**src/rtl/nebula_sched_pkg.sv**
```systemverilog
// Shared types for the Nebula dispatch scheduler: block payload, FSM states
// and payload widths.
package nebula_sched_pkg;

  localparam int unsigned ID_W    = 8;
  localparam int unsigned WORD_W  = 32;
  localparam int unsigned WORDS   = 4;

  typedef logic [WORDS-1:0][WORD_W-1:0] blk_data_t;

  typedef struct packed {
    logic [ID_W-1:0] id;
    blk_data_t       data;
  } block_t;

  localparam int unsigned BLOCK_W = $bits(block_t);

  typedef enum logic [1:0] {
    IDLE,
    PAR_DRAIN,
    PAR_RUN
  } sched_state_e;

endpackage

```
**src/rtl/nebula_dispatch_sched_if.sv**
```systemverilog
// IFE-side and core-side signal bundle of the dispatch scheduler.
interface nebula_dispatch_sched_if;
  import nebula_sched_pkg::*;

  logic             ser_valid;
  logic             ser_ready;
  logic [ID_W-1:0]  ser_id;
  blk_data_t        ser_data;

  logic             par_valid;
  logic             par_ready;
  logic [ID_W-1:0]  par_id;
  blk_data_t        par_data0;
  blk_data_t        par_data1;

  logic [1:0]       core_busy;
  logic [1:0]       core_commit;
  logic [1:0]       core_valid;
  logic [ID_W-1:0]  core_id0;
  logic [ID_W-1:0]  core_id1;
  blk_data_t        core_data0;
  blk_data_t        core_data1;

  logic             commit_valid;
  logic [ID_W-1:0]  commit_id;
  logic             commit_par;
  logic             timeout_err;

  // Environment side: IFE plus the two cores.
  modport master (
    output ser_valid, ser_id, ser_data,
    output par_valid, par_id, par_data0, par_data1,
    output core_busy, core_commit,
    input  ser_ready, par_ready,
    input  core_valid, core_id0, core_id1, core_data0, core_data1,
    input  commit_valid, commit_id, commit_par, timeout_err
  );

  // Scheduler side.
  modport slave (
    input  ser_valid, ser_id, ser_data,
    input  par_valid, par_id, par_data0, par_data1,
    input  core_busy, core_commit,
    output ser_ready, par_ready,
    output core_valid, core_id0, core_id1, core_data0, core_data1,
    output commit_valid, commit_id, commit_par, timeout_err
  );

endinterface

```
**src/rtl/nebula_dispatch_sched_block_fifo.sv**
```systemverilog
// Synchronous show-ahead FIFO of serial blocks; head is valid whenever !empty.
module sched_block_fifo
  import nebula_sched_pkg::*;
#(
  parameter int unsigned DEPTH = 4
) (
  input  logic   clk,
  input  logic   rst,
  input  logic   push,
  input  block_t push_blk,
  input  logic   pop,
  output block_t head,
  output logic   full,
  output logic   empty
);

  localparam int unsigned AW = (DEPTH > 1) ? $clog2(DEPTH) : 1;
  localparam int unsigned CW = AW + 1;

  block_t          mem [DEPTH];
  logic [AW-1:0]   wr_ptr;
  logic [AW-1:0]   rd_ptr;
  logic [CW-1:0]   count;
  logic            do_push_c;
  logic            do_pop_c;

  assign full      = (count == CW'(DEPTH));
  assign empty     = (count == '0);
  assign do_push_c = push && !full;
  assign do_pop_c  = pop && !empty;
  assign head      = mem[rd_ptr];

  // Storage carries no reset; occupancy is tracked by count alone.
  always_ff @(posedge clk) begin
    if (do_push_c) begin
      mem[wr_ptr] <= push_blk;
    end
  end

  // Power-of-two depth lets the pointers wrap naturally.
  always_ff @(posedge clk) begin
    if (rst) begin
      wr_ptr <= '0;
      rd_ptr <= '0;
      count  <= '0;
    end else begin
      if (do_push_c) begin
        wr_ptr <= wr_ptr + AW'(1);
      end
      if (do_pop_c) begin
        rd_ptr <= rd_ptr + AW'(1);
      end
      count <= count + CW'(do_push_c) - CW'(do_pop_c);
    end
  end

endmodule

```
**src/rtl/nebula_dispatch_sched.sv**
```systemverilog
// Dispatch scheduler between the IFE and the two Nebula cores.
// Optional parallel-run watchdog enabled by defining DISPATCH_TIMEOUT_EN.
module nebula_dispatch_sched
  import nebula_sched_pkg::*;
#(
  parameter int unsigned FIFO_DEPTH     = 4,
  parameter int unsigned TIMEOUT_CYCLES = 1024
) (
  input logic                    clk,
  input logic                    rst,
  nebula_dispatch_sched_if.slave bus
);

  if (FIFO_DEPTH < 2 || (FIFO_DEPTH & (FIFO_DEPTH - 1)) != 0 || TIMEOUT_CYCLES == 0) begin : g_cfg_check
    $error("nebula_dispatch_sched: FIFO_DEPTH must be a power of two >= 2 and TIMEOUT_CYCLES > 0");
  end

  sched_state_e         state;
  logic [1:0]           inflight;
  logic [1:0]           core_valid_q;
  logic [1:0][ID_W-1:0] core_id_q;
  blk_data_t            core_data0_q;
  blk_data_t            core_data1_q;
  logic                 pend_valid;
  logic [ID_W-1:0]      pend_id;
  logic                 commit_valid_q;
  logic [ID_W-1:0]      commit_id_q;
  logic                 commit_par_q;
  logic                 par_ready_q;

  logic                 fifo_push_c;
  logic                 fifo_pop_c;
  logic                 fifo_full;
  logic                 fifo_empty;
  block_t               push_blk_c;
  block_t               fifo_head;

  logic [1:0]           free_c;
  logic [1:0]           done_c;
  logic [1:0]           set_c;
  logic [1:0]           inflight_nxt_c;
  logic                 par_go_c;
  logic                 ser_core_c;
  logic                 to_hit_c;

  assign push_blk_c  = '{id: bus.ser_id, data: bus.ser_data};
  assign fifo_push_c = bus.ser_valid && !fifo_full;

  sched_block_fifo #(
    .DEPTH (FIFO_DEPTH)
  ) u_fifo (
    .clk      (clk),
    .rst      (rst),
    .push     (fifo_push_c),
    .push_blk (push_blk_c),
    .pop      (fifo_pop_c),
    .head     (fifo_head),
    .full     (fifo_full),
    .empty    (fifo_empty)
  );

  // Dispatch decision; a held core-1 commit keeps core 1 unavailable.
  always_comb begin
    free_c         = ~bus.core_busy & ~inflight & {~pend_valid, 1'b1};
    done_c         = bus.core_commit & inflight;
    par_go_c       = 1'b0;
    fifo_pop_c     = 1'b0;
    ser_core_c     = 1'b0;
    set_c          = 2'b00;
    if ((state == IDLE || state == PAR_DRAIN) && bus.par_valid && (&free_c) && !to_hit_c) begin
      par_go_c = 1'b1;
      set_c    = 2'b11;
    end else if (state == IDLE && !bus.par_valid && !fifo_empty && (|free_c)) begin
      fifo_pop_c = 1'b1;
      ser_core_c = !free_c[0];
      set_c      = free_c[0] ? 2'b01 : 2'b10;
    end
    inflight_nxt_c = (inflight & ~done_c) | set_c;
    if (to_hit_c) begin
      inflight_nxt_c = 2'b00;
    end
  end

  always_ff @(posedge clk) begin
    if (rst) begin
      state          <= IDLE;
      inflight       <= '0;
      core_valid_q   <= '0;
      core_id_q      <= '0;
      core_data0_q   <= '0;
      core_data1_q   <= '0;
      pend_valid     <= 1'b0;
      pend_id        <= '0;
      commit_valid_q <= 1'b0;
      commit_id_q    <= '0;
      commit_par_q   <= 1'b0;
      par_ready_q    <= 1'b0;
    end else begin
      inflight       <= inflight_nxt_c;
      core_valid_q   <= set_c;
      par_ready_q    <= par_go_c;
      commit_valid_q <= 1'b0;
      commit_par_q   <= 1'b0;

      if (par_go_c) begin
        core_id_q    <= {bus.par_id, bus.par_id};
        core_data0_q <= bus.par_data0;
        core_data1_q <= bus.par_data1;
      end else if (fifo_pop_c) begin
        core_id_q[ser_core_c] <= fifo_head.id;
        if (ser_core_c) begin
          core_data1_q <= fifo_head.data;
        end else begin
          core_data0_q <= fifo_head.data;
        end
      end

      case (state)
        IDLE: begin
          if (par_go_c) begin
            state <= PAR_RUN;
          end else if (bus.par_valid) begin
            state <= PAR_DRAIN;
          end
        end
        PAR_DRAIN: begin
          if (par_go_c) begin
            state <= PAR_RUN;
          end else if (!bus.par_valid) begin
            state <= IDLE;
          end
        end
        PAR_RUN: begin
          // Both halves carry the pair id, so core 0's latched id is reported.
          if (inflight_nxt_c == 2'b00) begin
            state          <= IDLE;
            commit_valid_q <= 1'b1;
            commit_id_q    <= core_id_q[0];
            commit_par_q   <= 1'b1;
          end
        end
        default: state <= IDLE;
      endcase

      // Serial commits: core 0 wins a tie, core 1 is replayed next cycle.
      if (state != PAR_RUN) begin
        if (pend_valid) begin
          commit_valid_q <= 1'b1;
          commit_id_q    <= pend_id;
          pend_valid     <= 1'b0;
        end else if (done_c[0]) begin
          commit_valid_q <= 1'b1;
          commit_id_q    <= core_id_q[0];
          if (done_c[1]) begin
            pend_valid <= 1'b1;
            pend_id    <= core_id_q[1];
          end
        end else if (done_c[1]) begin
          commit_valid_q <= 1'b1;
          commit_id_q    <= core_id_q[1];
        end
      end

      if (to_hit_c) begin
        state          <= IDLE;
        commit_valid_q <= 1'b0;
        commit_par_q   <= 1'b0;
        pend_valid     <= 1'b0;
      end
    end
  end

`ifdef DISPATCH_TIMEOUT_EN
  localparam int unsigned TO_W = $clog2(TIMEOUT_CYCLES + 1);

  logic [TO_W-1:0] to_cnt;
  logic            to_err_q;

  assign to_hit_c = (state != IDLE) && (to_cnt == TO_W'(TIMEOUT_CYCLES - 1));

  // Counts every cycle spent waiting on a pair; restarts on each return to IDLE.
  always_ff @(posedge clk) begin
    if (rst) begin
      to_cnt   <= '0;
      to_err_q <= 1'b0;
    end else begin
      if (state == IDLE || to_hit_c) begin
        to_cnt <= '0;
      end else begin
        to_cnt <= to_cnt + TO_W'(1);
      end
      if (to_hit_c) begin
        to_err_q <= 1'b1;
      end
    end
  end

  assign bus.timeout_err = to_err_q;
`else
  assign to_hit_c        = 1'b0;
  assign bus.timeout_err = 1'b0;
`endif

  assign bus.ser_ready    = !fifo_full;
  assign bus.par_ready    = par_ready_q;
  assign bus.core_valid   = core_valid_q;
  assign bus.core_id0     = core_id_q[0];
  assign bus.core_id1     = core_id_q[1];
  assign bus.core_data0   = core_data0_q;
  assign bus.core_data1   = core_data1_q;
  assign bus.commit_valid = commit_valid_q;
  assign bus.commit_id    = commit_id_q;
  assign bus.commit_par   = commit_par_q;

endmodule

```
**src/flat_wrapper.sv**
```systemverilog
// flat-port wrapper written by rule: the top's interface ports become plain ports
module nebula_dispatch_sched_flat import nebula_sched_pkg::*;
#(
  parameter int unsigned FIFO_DEPTH     = 4,
  parameter int unsigned TIMEOUT_CYCLES = 1024
)
  (clk, rst, bus_ser_valid, bus_ser_id, bus_ser_data, bus_par_valid, bus_par_id, bus_par_data0, bus_par_data1, bus_core_busy, bus_core_commit, bus_ser_ready, bus_par_ready, bus_core_valid, bus_core_id0, bus_core_id1, bus_core_data0, bus_core_data1, bus_commit_valid, bus_commit_id, bus_commit_par, bus_timeout_err);
  nebula_dispatch_sched_if bus_i ();
  input logic clk;
  input logic rst;
  input wire logic [$bits(bus_i.ser_valid)-1:0] bus_ser_valid;
  input wire logic [$bits(bus_i.ser_id)-1:0] bus_ser_id;
  input wire logic [$bits(bus_i.ser_data)-1:0] bus_ser_data;
  input wire logic [$bits(bus_i.par_valid)-1:0] bus_par_valid;
  input wire logic [$bits(bus_i.par_id)-1:0] bus_par_id;
  input wire logic [$bits(bus_i.par_data0)-1:0] bus_par_data0;
  input wire logic [$bits(bus_i.par_data1)-1:0] bus_par_data1;
  input wire logic [$bits(bus_i.core_busy)-1:0] bus_core_busy;
  input wire logic [$bits(bus_i.core_commit)-1:0] bus_core_commit;
  output wire logic [$bits(bus_i.ser_ready)-1:0] bus_ser_ready;
  output wire logic [$bits(bus_i.par_ready)-1:0] bus_par_ready;
  output wire logic [$bits(bus_i.core_valid)-1:0] bus_core_valid;
  output wire logic [$bits(bus_i.core_id0)-1:0] bus_core_id0;
  output wire logic [$bits(bus_i.core_id1)-1:0] bus_core_id1;
  output wire logic [$bits(bus_i.core_data0)-1:0] bus_core_data0;
  output wire logic [$bits(bus_i.core_data1)-1:0] bus_core_data1;
  output wire logic [$bits(bus_i.commit_valid)-1:0] bus_commit_valid;
  output wire logic [$bits(bus_i.commit_id)-1:0] bus_commit_id;
  output wire logic [$bits(bus_i.commit_par)-1:0] bus_commit_par;
  output wire logic [$bits(bus_i.timeout_err)-1:0] bus_timeout_err;
  assign bus_i.ser_valid = bus_ser_valid;
  assign bus_i.ser_id = bus_ser_id;
  assign bus_i.ser_data = bus_ser_data;
  assign bus_i.par_valid = bus_par_valid;
  assign bus_i.par_id = bus_par_id;
  assign bus_i.par_data0 = bus_par_data0;
  assign bus_i.par_data1 = bus_par_data1;
  assign bus_i.core_busy = bus_core_busy;
  assign bus_i.core_commit = bus_core_commit;
  assign bus_ser_ready = bus_i.ser_ready;
  assign bus_par_ready = bus_i.par_ready;
  assign bus_core_valid = bus_i.core_valid;
  assign bus_core_id0 = bus_i.core_id0;
  assign bus_core_id1 = bus_i.core_id1;
  assign bus_core_data0 = bus_i.core_data0;
  assign bus_core_data1 = bus_i.core_data1;
  assign bus_commit_valid = bus_i.commit_valid;
  assign bus_commit_id = bus_i.commit_id;
  assign bus_commit_par = bus_i.commit_par;
  assign bus_timeout_err = bus_i.timeout_err;
  nebula_dispatch_sched #(.FIFO_DEPTH(FIFO_DEPTH), .TIMEOUT_CYCLES(TIMEOUT_CYCLES)) u_core (.clk(clk), .rst(rst), .bus(bus_i));
endmodule
```
**config.mk**
```make
export PLATFORM = asap7
export DESIGN_NAME = nebula_dispatch_sched_flat
export DESIGN_NICKNAME = d
export VERILOG_FILES = /design/src/rtl/nebula_sched_pkg.sv /design/src/rtl/nebula_dispatch_sched_if.sv /design/src/rtl/nebula_dispatch_sched_block_fifo.sv /design/src/rtl/nebula_dispatch_sched.sv /design/src/flat_wrapper.sv
export SDC_FILE = /design/constraint.sdc
export NUM_CORES = 1
export LEC_CHECK = 0
export BUFFER_PORTS_ARGS = -buffer_cell BUFx2_ASAP7_75t_R
export CAP_MARGIN = 10
export CORE_MARGIN = 1
export CORE_UTILIZATION = 45
export CORNER = BC
export DETAILED_ROUTE_END_ITERATION = 12
export GPL_TIMING_DRIVEN = 0
export PLACE_DENSITY_LB_ADDON = 0.25
export SLEW_MARGIN = 20
export SYNTH_ARGS = -nofsm -noshare
export SYNTH_HDL_FRONTEND = slang
export SYNTH_SLANG_ARGS = --single-unit
export TNS_END_PERCENT = 50
```
**constraint.sdc**
```tcl
# times in ps, capacitances in fF
create_clock -name clk -period 304 [get_ports clk]
set_input_delay 15.2 -clock clk [delete_from_list [all_inputs] [get_ports clk]]
set_output_delay 15.2 -clock clk [all_outputs]
set_load 1 [all_outputs]
```
Word-level counts from Yosys, hierarchy flattened
Memories as Yosys holds them, arrays and structs flattened. A register that Yosys moved wholly into a read port is not among the register bits.
Index checks and enable logic that the tools add are counted.
{"block": "totals", "mem_count": 1, "output_inout_bits": 287, "reg_bits": 305, "rom_bits": 0, "latchBits": 0, "word_cells": 115, "in_bits": 408, "ram_bits": 544}
{"block": "classes", "n_mux": 44, "n_reduce_logical": 25, "bitwise_logic": 9, "magnitude_cmp": 2, "eq_ne": 8, "mul": 0, "n_addsub": 4, "n_shift": 0, "div_mod_pow": 0}
{"memory": "u_core.u_fifo.mem", "words": 4, "word_bits": 136, "read_ports": 1, "rd_ports_with_merged_regs": 1, "write_ports": 1, "line_no": "nebula_dispatch_sched_block_fifo.sv:20", "rtl": "block_t mem [DEPTH];"}
{"cell": "two-way mux 128 bit", "count": 6}
{"cell": "two-way mux 8 bit", "count": 7}
{"cell": "two-way mux 16 bit", "count": 2}
{"cell": "two-way mux 2 bit", "count": 10}
{"cell": "bitwise mux 16 bit", "count": 1}
{"cell": "two-way mux 1 bit", "count": 16}
{"cell": "logical AND 1 bit", "count": 9}
{"cell": "AND 2 bit", "count": 4}
{"cell": "demux 8 bit (select 1 bit)", "count": 1}
{"cell": "inequality test 3 x 2 -> 1 bit, second input constant", "count": 2}
{"cell": "NOT 2 bit", "count": 3}
{"cell": "case mux 2 bit (3 select lines)", "count": 1}
{"cell": "AND reduction 2 bit", "count": 3}
{"cell": "adder 2 x 1 -> 2 bit, second input constant", "count": 2}
{"cell": "zero test 1 bit", "count": 4}
{"cell": "zero test 2 bit", "count": 2}
{"cell": "inequality test 2 x 1 -> 1 bit, second input constant", "count": 2}
{"cell": "AND reduction 4 bit", "count": 1}
{"cell": "nonzero test 2 bit", "count": 2}
{"cell": "adder 3 x 1 -> 3 bit", "count": 1}
{"cell": "== test 3 bit, second input constant", "count": 1}
{"cell": "zero test 3 bit", "count": 1}
{"cell": "AND reduction 3 bit", "count": 1}
{"cell": "subtractor 3 x 1 -> 3 bit", "count": 1}
{"cell": "9 further kinds", "count": 9}

Longest topological paths before layout
Gate-level depths: netlist (run 1).
{"block": "depth", "depth_word": 15, "ltp_mapped": 9, "ltp_nobuf": 8}

Hierarchy
A second synthesis (run 1) with hierarchy kept.
{"block": "hier_totals", "cells_unflattened": 4757, "hier_area_um2": 590.403}
{"mod": "sched_block_fifo", "cells_each": 2880, "area_per_inst_um2": 363.465, "seq_area_each_um2": 161.255, "n_inst": 1}
{"mod": "nebula_dispatch_sched", "cells_each": 1877, "area_per_inst_um2": 226.938, "seq_area_each_um2": 86.897, "n_inst": 1}

Worst setup path after synthesis (run 1)
OpenSTA, ideal clock, no wires.
{"block": "synth_path", "path_type": "reg2reg", "startpoint": "register u_core.u_fifo.count[1]", "endpoint": "register u_core.u_fifo.count[2]", "t_required_ps": 289.0, "arrival_ps": 236.1, "period_less_slack_ps": 251.1, "setup_ps": 15.0, "stages_incl_launch_ff": 10, "path_slack_ps": 52.9, "n_path_buf": 1, "path_cell_list": "DFFHQNx1 -> NAND2x1 -> OA21x2 -> BUFx2 -> NOR3x1 -> OA21x2 -> FAx1 -> XNOR2x2 -> XNOR2x2 -> AND2x2"}
{"block": "synth_via", "elab_chain_cells": 8, "elab_cells_between_ends": 13, "classes_between": "add/sub (2); eq/ne (1); mux (2); reduce/logical (8)"}
{"item": "start, declared", "line_no": "nebula_dispatch_sched_block_fifo.sv:23", "rtl": "logic [CW-1:0] count;"}
{"item": "start signal, assigned", "line_no": "nebula_dispatch_sched_block_fifo.sv:53", "rtl": "count <= count + CW'(do_push_c) - CW'(do_pop_c);"}
{"item": "parallel branches: the longest is 7 deep, another holds adder 3 x 1 -> 3 bit"}
{"item": "subtractor 3 x 1 -> 3 bit *", "line_no": "nebula_dispatch_sched_block_fifo.sv:53"}
Every way passes the cells marked *.
A chain may end at the register's enable or synchronous reset.

==> impl_metrics.env, run 1 <==
export IMPL_setup_tns_ps=0
export IMPL_routed_via_density=7.32
export IMPL_cp_max_fo=10
export IMPL_grt_pass1_vias=46899
export IMPL_die_y_um=37.9
export IMPL_row_count=132
export IMPL_fin_nets=7501
export IMPL_crit_type="reg2reg"
export IMPL_setup_ws_ps=9.16
export IMPL_synth_area_sq_um=580
export IMPL_top_layer="M6"
export IMPL_hold_violations=0
export IMPL_drive_above_1_share_pct=52.2
export IMPL_portBuffers=693
export IMPL_synth_adder_area_share_pct=0.0352
export IMPL_fp_dieW_um=37.9
export IMPL_synth_comb_area_leader="compound AO/OA/AOI/OAI gates"
export IMPL_p_leak_nw=500
export IMPL_dp_hpwl_mm=13.7
export IMPL_synth_avg_cell_area_sq_um=0.123
export IMPL_synth_compound_area_share_pct=29.7
export IMPL_synth_xor_area_share_pct=0.111
export IMPL_period_minus_slack_ps=295
export IMPL_status="finished, final reports clean"
export IMPL_min_path_type="in2reg"
export IMPL_wl_per_cell_um=2.66
export IMPL_power_density_nw_per_um2=23500
export IMPL_antenna_left=0
export IMPL_layout_commonest_cell="BUFx2"
export IMPL_setup_viol=0
export IMPL_cts_sinks=851
export IMPL_fp_coreArea_sq_um=1280
export IMPL_area_delta_synth_final_pct=34.6
export IMPL_wirelength_m2_mm=6.99
export IMPL_cts_resized=0
export IMPL_mostFrequentLayoutCells="BUFx2 (2725), DFFHQNx1 (851), AO21x1 (849), INVx1 (578), NOR2x1 (548)"
export IMPL_overflow=0
export IMPL_ctsRootBufferMaster="BUFx8"
export IMPL_slew_headroom_pct=66.8
export IMPL_drtIter0Drc=1051
export IMPL_ctsLongestPathBuffers=3
export IMPL_placed_cells=5726
export IMPL_startpoint_type="register"
export IMPL_cts_buffers=46
export IMPL_synth_flop_cell="DFFHQNx1"
export IMPL_drv_slew=0
export IMPL_yosys_top_cells_area="DFFHQNx1 (43%), AO21x1 (13%), NOR2x1 (8.3%)"
export IMPL_antennaDiodeCount=0
export IMPL_drv_cap=0
export IMPL_clk_latency_ps=83
export IMPL_async_flop_share_pct=0
export IMPL_dr_wl_m4_mm=2.42
export IMPL_gp_congestion=0.620
export IMPL_instances_no_fill=7460
export IMPL_fill_cells=6522
export IMPL_drc_errors=0
export IMPL_m3_length_mm=9.57
export IMPL_ioPinCount=695
export IMPL_max_freq_ghz=3.39
export IMPL_cts_tree="done"
export IMPL_seq_area_frac_synth_pct=42.8
export IMPL_cp_end_kind="register"
export IMPL_initial_core_util_pct=45.4
export IMPL_synth_simple_area_share_pct=17.6
export IMPL_worstMarginPinSlew_ps=106
export IMPL_grt_pass1_wl_mm=27.4
export IMPL_routed_wl_mm=19.9
export IMPL_ys_types=34
export IMPL_grt_usage_pct=15.5
export IMPL_rsz0062_at_grt="no"
export IMPL_clkTransAtPathRegs_ps=21
export IMPL_arrival_ps=370
export IMPL_syn_num_nets=5110
export IMPL_min_delay_start="bus_par_data0[119]"
export IMPL_fin_skew_ps=8.77
export IMPL_dr_total_vias=54589
export IMPL_cp_required_ps=379
export IMPL_first_pass_iters=4
export IMPL_yosys_area_top_type="DFFHQNx1"
export IMPL_synth_top_cell_area_share_pct=42.8
export IMPL_fin_crit_sh_pct=97.0
export IMPL_peakVddDrop_v=0.00931
export IMPL_htreeDepth=2
export IMPL_synth_warnings=1
export IMPL_grt_max_degree=26
export IMPL_syn_inst=4701
export IMPL_synth_seq_cells=851
export IMPL_fp_dieArea_sq_um=1440
export IMPL_post_place_ws_ps=25.2
## power by group
group	internal [mW]	switching, mW
clock network	1.72	1.59
registers	7.08	1.01
logic	3.87	3.10
total	12.7	5.70
## synth_stat cells (10+ instances only)
cell and instances:
BUFx3 27, AND4x1 140, AO22x1 136, OA211x2 274, OR3x1 131, INVx1 578
AND2x2 147, BUFx6f 10, BUFx2 374, NOR2x1 548, AO21x1 849, DFFHQNx1 851
OA21x2 434, NAND2x1 151
## registers in the layout (all words and copies together), names as in the netlist, named ones only
| signal | count |
|---|---|
| u_core.bus.commit_id | 8 |
| u_core.bus.commit_par | 1 |
| u_core.bus.commit_valid | 1 |
| u_core.bus.core_data0 | 128 |
| u_core.bus.core_data1 | 128 |
| u_core.bus.core_id0 | 8 |
| u_core.bus.core_id1 | 8 |
| u_core.bus.core_valid | 2 |
| u_core.bus.par_ready | 1 |
| u_core.inflight | 2 |
| u_core.pend_id | 8 |
| u_core.pend_valid | 1 |
| u_core.state | 2 |
| u_core.u_fifo.count | 3 |
| u_core.u_fifo.mem | 544 |
| u_core.u_fifo.rd_ptr | 2 |
| u_core.u_fifo.wr_ptr | 2 |
## kinds of logic (layout without fill, tap and decap cells)
logic type | Yosys count | count (layout)
buffers and inverters | 993 | 3421
other | 1 | 1
xor gates and xnor gates | 4 | 4
DFF | 851 | 851
adders and majority gates | 1 | 1
and+or+nand+nor | 1135 | 1135
AOI/OAI and AO/OA | 1716 | 1716
## layout make-up
cell class / instances / area, sq um / area share [%]
Multi-Input combinational cell: 2856 / 275 / 35.2
Clock buffer: 75 / 18.7 / 2.39
Sequential cell: 851 / 248 / 31.8
Clock inverter: 10 / 1.46 / 0.187
Timing Repair Buffer: 2343 / 171 / 21.9
Tap cell: 331 / 9.65 / 1.24
Buffer: 414 / 31.7 / 4.06
Tie cell: 1 / 0.0437 / 0.00560
Inverter: 579 / 25.3 / 3.24
## worst max-delay path, stage by stage, from the launching register on
cell      delay, ps
DFFHQNx1         39
INVx1            42
BUFx2            46
BUFx2            32
OA211x2          33
AO21x1           22
AO22x1           22
BUFx2            14
OA21x2           16
BUFx2            13
## through the flow
stage | area, sq um | power (mW) | hold WS (ps) | util [%]
after floorplan | 580 | 13.1 | 11.9 | -
after global placement | 641 | 14.2 | 30.5 | 50.1
after detailed placement | 641 | 14.2 | 30.8 | 50.1
after CTS | 746 | 18.1 | -43.3 | 58.4
after global routing | 781 | 18.8 | -0.610 | 61.1
final | 781 | 18.4 | 2.48 | 61.1
## metal layers
metal / up-vias / track usage, %
M7: - / 0
M6: 0 / 0
M5: 6 / 4.11
M4: 713 / 4.06
M3: 4396 / 31.6
M2: 28954 / 35.6
M1: 20520 / -
## repair_timing
action                                 4_1_cts  5_1_grt
endpoints found under the hold margin      851      206
setup buffers                                0        1
hold buffers                              1164      484
setup endpoints to repair                    0        2
## final timing paths
check / endpoint / slack (ps) / depth (start not counted)
min reg2reg: register / 42 / 2
min: u_core.bus.core_data0[119] / 2 / 6
max: u_core.bus.core_data1[33] / 9 / 9
max reg2reg: u_core.bus.core_data1[33] / 9 / 9
(Power assumes the default switching activity.)
==> run 2, diff against run 1 <==
--- a/config.mk
+++ b/config.mk
@@ -7,8 +7,10 @@
 export LEC_CHECK = 0
 export BUFFER_PORTS_ARGS = -buffer_cell BUFx2_ASAP7_75t_R
 export CAP_MARGIN = 10
+export CELL_PAD_IN_SITES_DETAIL_PLACEMENT = 1
+export CELL_PAD_IN_SITES_GLOBAL_PLACEMENT = 1
 export CORE_MARGIN = 1
-export CORE_UTILIZATION = 45
+export CORE_UTILIZATION = 40
 export CORNER = BC
 export DETAILED_ROUTE_END_ITERATION = 12
 export GPL_TIMING_DRIVEN = 0
==> run 2 against run 1 <==
  * Routed wire length up 15%
  * Largest cell class unchanged
  * Critical path type unchanged
  * Sequential power is essentially flat
  * Worst hold slack gained 2.8 ps
  * Sequential share of layout area is essentially flat
==> impl_metrics.env, run 2 (synthesis gave the netlist of run 1 again) <==
export IMPL_first_pass_iters=4
export IMPL_setup_tns_ps=0
export IMPL_post_place_ws_ps=13.7
export IMPL_antennaDiodeCount=0
export IMPL_dr_wl_m4_mm=2.58
export IMPL_placed_cells=5745
export IMPL_drc_errors=0
export IMPL_min_delay_start="bus_par_valid"
export IMPL_top_layer="M5"
export IMPL_antenna_left=0
export IMPL_peakVddDrop_v=0.0102
export IMPL_setup_viol=0
export IMPL_fin_skew_ps=8.40
export IMPL_ioPinCount=695
export IMPL_drv_cap=0
export IMPL_fin_nets=7508
export IMPL_ctsRootBufferMaster="BUFx8"
export IMPL_cp_required_ps=375
export IMPL_cp_max_fo=10
export IMPL_routed_via_density=7.44
export IMPL_overflow=0
export IMPL_drv_slew=0
export IMPL_drive_above_1_share_pct=52.2
export IMPL_die_y_um=40.1
export IMPL_portBuffers=693
export IMPL_min_path_cells=6
export IMPL_setup_ws_ps=0.672
export IMPL_fill_cells=10957
export IMPL_largest_reg_flops=544
export IMPL_htreeDepth=2
export IMPL_regMostFlops="u_core.u_fifo.mem"
export IMPL_mostFrequentLayoutCells="BUFx2 (2731), DFFHQNx1 (851), AO21x1 (849), INVx1 (578), NOR2x1 (548)"
export IMPL_dr_total_vias=55698
export IMPL_cts_tree="done"
export IMPL_instances_no_fill=7483
export IMPL_max_freq_ghz=3.30
export IMPL_cts_buffers=47
export IMPL_fp_dieW_um=40.1
export IMPL_hold_path_end="u_core.state[0]"
export IMPL_cp_end_kind="register"
export IMPL_area_delta_synth_final_pct=34.7
export IMPL_wl_per_cell_um=3.06
export IMPL_worstMarginPinSlew_ps=131
export IMPL_rrSetupSlack_ps=0.7
export IMPL_slew_headroom_pct=59.0
export IMPL_wirelength_m2_mm=8.29
export IMPL_clk_latency_ps=81
export IMPL_p_leak_nw=500
export IMPL_layout_commonest_cell="BUFx2"
export IMPL_initial_core_util_pct=40.4
export IMPL_reg2reg_to="u_core.bus.core_data1[5]"
export IMPL_crit_type="reg2reg"
export IMPL_routed_wl_mm=22.9
export IMPL_dp_hpwl_mm=14.8
export IMPL_cts_sinks=851
export IMPL_reg2reg_depth=8
export IMPL_grt_pass1_wl_mm=29.8
export IMPL_period_minus_slack_ps=303
export IMPL_m3_length_mm=11.2
export IMPL_power_density_nw_per_um2=23700
export IMPL_hold_violations=0
export IMPL_r2r_start="u_core.u_fifo.count[1]"
export IMPL_gp_congestion=0.592
export IMPL_clkTransAtPathRegs_ps=16
export IMPL_row_count=140
export IMPL_drtIter0Drc=1014
export IMPL_fp_coreArea_sq_um=1440
export IMPL_arrival_ps=375
export IMPL_ctsLongestPathBuffers=3
export IMPL_grt_max_degree=24
export IMPL_startpoint_type="register"
export IMPL_fin_crit_sh_pct=99.8
export IMPL_fp_dieArea_sq_um=1610
export IMPL_grt_usage_pct=15.0
export IMPL_status="finished, final reports clean"
export IMPL_cts_resized=0
export IMPL_grt_pass1_vias=48758
export IMPL_min_path_type="in2reg"
run 2: where the power goes:
group | total (mW) | internal [mW] | leakage, nW | switching, mW
Combinational | 7.08 | 3.86 | 348 | 3.22
Sequential | 8.12 | 7.08 | 133 | 1.04
Clock | 3.36 | 1.77 | 19.3 | 1.59
run 2: stage by stage:
stage / area (sq um) / total power, mW / hold WS, ps / util, %
floorplan: 580 / 13.1 / 11.9 / -
global placement: 641 / 14.2 / 30.6 / 44.6
detailed placement: 641 / 14.3 / 30.8 / 44.6
CTS: 746 / 18.2 / -44.4 / 51.9
global route: 782 / 19.0 / 0.753 / 54.4
finish: 782 / 18.6 / 5.31 / 54.4
run 2: layout make-up:
class	count	area [sq um]	area share [%]
timing repair buffer	2349	171	21.9
clock buffer	75	19.2	2.46
tap	351	10.2	1.31
tie	1	0.0437	0.00560
sequential	851	248	31.7
clock inverter	7	0.612	0.0783
multi-input combinational	2856	275	35.2
inverter	579	25.3	3.24
buffer	414	31.7	4.06
run 2: critical path, cell delays in order, from the launching register on:
cell      delay [ps]
DFFHQNx1          52
AND3x1            29
NOR3x1            16
AOI21x1           59
BUFx2             45
BUFx2             33
OA21x2            22
OA21x2            16
BUFx2             13
run 2: what timing repair did:
item,CTS,global route
hold endpoints to repair,851,198
setup buffers,0,0
setup endpoints to repair,0,1
hold buffers,1168,488
run 2: worst max path at each step:
stage / cells after the start / slack, ps / startpoint / to
finish: 8 / 0.7 / u_core.u_fifo.count[1] / u_core.bus.core_data1[5]
global route: 8 / -2 / u_core.u_fifo.count[1] / u_core.bus.core_data1[8]
CTS: 8 / 7 / u_core.u_fifo.count[1] / u_core.bus.core_data1[6]
detailed placement: 7 / 14 / u_core.u_fifo.count[1] / u_core.bus.core_data1[125]
global placement: 7 / 15 / u_core.u_fifo.count[1] / u_core.bus.core_data1[125]
floorplan: 9 / 53 / u_core.u_fifo.count[1] / u_core.u_fifo.count[2]
run 2: layer usage:
layer,vias up,GRT usage [%]
M7,-,0
M6,0,0
M5,0,2.91
M4,569,4.78
M3,3867,30.3
M2,30732,34.9
M1,20530,-
==> run 3, diff against run 2 <==
--- a/config.mk
+++ b/config.mk
@@ -9,7 +9,7 @@
 export CAP_MARGIN = 10
 export CELL_PAD_IN_SITES_DETAIL_PLACEMENT = 1
 export CELL_PAD_IN_SITES_GLOBAL_PLACEMENT = 1
-export CORE_MARGIN = 1
+export CORE_MARGIN = 3
 export CORE_UTILIZATION = 40
 export CORNER = BC
 export DETAILED_ROUTE_END_ITERATION = 12
@@ -19,4 +19,4 @@
 export SYNTH_ARGS = -nofsm -noshare
 export SYNTH_HDL_FRONTEND = slang
 export SYNTH_SLANG_ARGS = --single-unit
-export TNS_END_PERCENT = 50
+export TNS_END_PERCENT = 30
==> run 3 against run 2 <==
  * Sequential share of layout area down 0.11 points
  * Clock skew up 1.4 ps
  * Via count up 1.2%
  * Design area up 0.34%
  * Routed wire length up 7.6%
  * Clock-buffer cell count up 1
  * First-iteration DRC count down 10%
  * Sequential power about the same
  * Worst hold slack got worse by 2.4 ps
  * Combinational power hardly changed
  * Non-clock buffer count grew 26
  * Register-to-register slack better by 9 ps
  * Critical endpoint is now u_core.bus.core_data1[0]
  * Largest cell class unchanged
==> impl_metrics.env, run 3 (synthesis gave the netlist of run 1 again) <==
export IMPL_cts_tree="done"
export IMPL_power_density_nw_per_um2=23800
export IMPL_fin_skew_ps=9.77
export IMPL_wl_per_cell_um=3.28
export IMPL_fp_dieArea_sq_um=1940
export IMPL_period_minus_slack_ps=294
export IMPL_ctsLongestPathBuffers=3
export IMPL_regMostFlops="u_core.u_fifo.mem"
export IMPL_clkTransAtPathRegs_ps=15
export IMPL_antennaDiodeCount=0
export IMPL_grt_pass1_wl_mm=31.5
export IMPL_setup_tns_ps=0
export IMPL_area_delta_synth_final_pct=35.1
export IMPL_drive_above_1_share_pct=52.4
export IMPL_hold_violations=0
export IMPL_routed_via_density=7.50
export IMPL_place_area_sq_um=641
export IMPL_finalInstanceArea_sq_um=784
export IMPL_ioPinCount=695
export IMPL_worstMarginPinSlew_ps=109
export IMPL_cp_required_ps=371
export IMPL_grt_max_degree=24
export IMPL_setup_viol=0
export IMPL_cp_max_fo=10
export IMPL_min_path_type="in2reg"
export IMPL_rsz0062_at_grt="no"
export IMPL_cp_end_kind="register"
export IMPL_p_leak_nw=502
export IMPL_drtIter0Drc=911
export IMPL_arrival_ps=362
export IMPL_cts_sinks=851
export IMPL_post_place_ws_ps=17.3
export IMPL_fp_coreArea_sq_um=1440
export IMPL_drv_slew=0
export IMPL_mostFrequentLayoutCells="BUFx2 (2753), DFFHQNx1 (851), AO21x1 (849), INVx1 (577), NOR2x1 (548)"
export IMPL_drc_errors=0
export IMPL_peakVddDrop_v=0.0125
export IMPL_max_freq_ghz=3.40
export IMPL_crit_type="reg2reg"
export IMPL_startpoint_type="register"
export IMPL_drv_cap=0
export IMPL_clk_latency_ps=84
export IMPL_fin_nets=7534
export IMPL_slew_headroom_pct=66.1
export IMPL_grt_usage_pct=13.3
export IMPL_routed_wl_mm=24.6
export IMPL_die_y_um=44.1
export IMPL_cts_buffers=47
export IMPL_postLayoutCoreUtil_pct=54.6
export IMPL_grt_pass1_vias=48955
export IMPL_htreeDepth=2
export IMPL_setup_ws_ps=9.62
export IMPL_status="finished, final reports clean"
export IMPL_initial_core_util_pct=40.4
export IMPL_fill_cells=10935
export IMPL_gp_congestion=0.593
export IMPL_dr_total_vias=56343
export IMPL_layout_commonest_cell="BUFx2"
export IMPL_row_count=140
export IMPL_fp_dieW_um=44.1
export IMPL_largest_reg_flops=544
export IMPL_dp_hpwl_mm=16.0
export IMPL_first_pass_iters=4
export IMPL_antenna_left=0
export IMPL_portBuffers=693
export IMPL_overflow=0
export IMPL_ctsRootBufferMaster="BUFx8"
export IMPL_fin_crit_sh_pct=96.8
## run 3: changes by cell type in the layout (fill, tap and decap cells not counted), sizes merged
cell,change
BUF,+27
CKINVDC,+1
## run 3: critical path, cell delays in order (launching register included)
cell	delay (ps)
DFFHQNx1	41
BUFx2	26
AND2x2	20
AND4x1	23
BUFx3	29
BUFx2	35
BUFx2	30
AO22x1	20
BUFx2	15
OA21x2	15
BUFx2	13
## run 3: what timing repair did
action	CTS	global route
endpoints found under the setup margin	0	8
gates resized for setup	0	2
hold endpoints to repair	851	212
hold buffers	1169	511
setup buffers	0	1
## run 3: path summary, 6_finish.rpt
check                                                from                         end  slack [ps]  depth (start not counted)
worst max register to register          u_core.pend_valid    u_core.bus.core_data1[0]          10                         10
worst min-delay path                   bus_par_data0[117]  u_core.bus.core_data0[117]           3                          5
worst min register to register  u_core.u_fifo.mem[0][111]   u_core.u_fifo.mem[0][111]          45                          2
worst max-delay path                    u_core.pend_valid    u_core.bus.core_data1[0]          10                         10
## run 3: layout make-up
| class | instances | area [sq um] | share of cell area (%) |
|---|---|---|---|
| flip-flops and latches | 851 | 248 | 31.6 |
| inverters | 579 | 25.4 | 3.23 |
| clock buffers | 76 | 19.5 | 2.49 |
| tie cells | 1 | 0.0437 | 0.00558 |
| plain buffers | 414 | 31.7 | 4.05 |
| repair buffers | 2375 | 173 | 22.1 |
| clock inverters | 8 | 0.933 | 0.119 |
| multi-input cells | 2856 | 275 | 35.1 |
| well taps | 351 | 10.2 | 1.31 |
## run 3: report_power, final
part           switching (mW)  internal [mW]  total, mW
sequential               1.04           7.08       8.12
combinational            3.23           3.88       7.11
clock                    1.62           1.81       3.43
total                    5.89           12.8       18.7
## run 3: layer usage
metal / vias up / wire length, um / track usage (%)
M3: 3956 / 12000 / 26.5
M1: 20584 / - / -
M6: 0 / 0 / 0
M5: 0 / 1180 / 4.53
M7: - / 0 / 0
M2: 31185 / 8650 / 29.2
M4: 618 / 2800 / 4.53
## run 3: metrics by stage
stage / hold slack (ps) / cells / total power, mW
6_report: 2.91 / 7511 / 18.7
5_1_grt: -0.903 / 7511 / 19.1
4_1_cts: -46.3 / 6999 / 18.3
3_5_place_dp: 30.0 / 5746 / 14.3
3_3_place_gp: 30.1 / 5745 / 14.2
2_1_floorplan: 11.9 / 4701 / 13.1
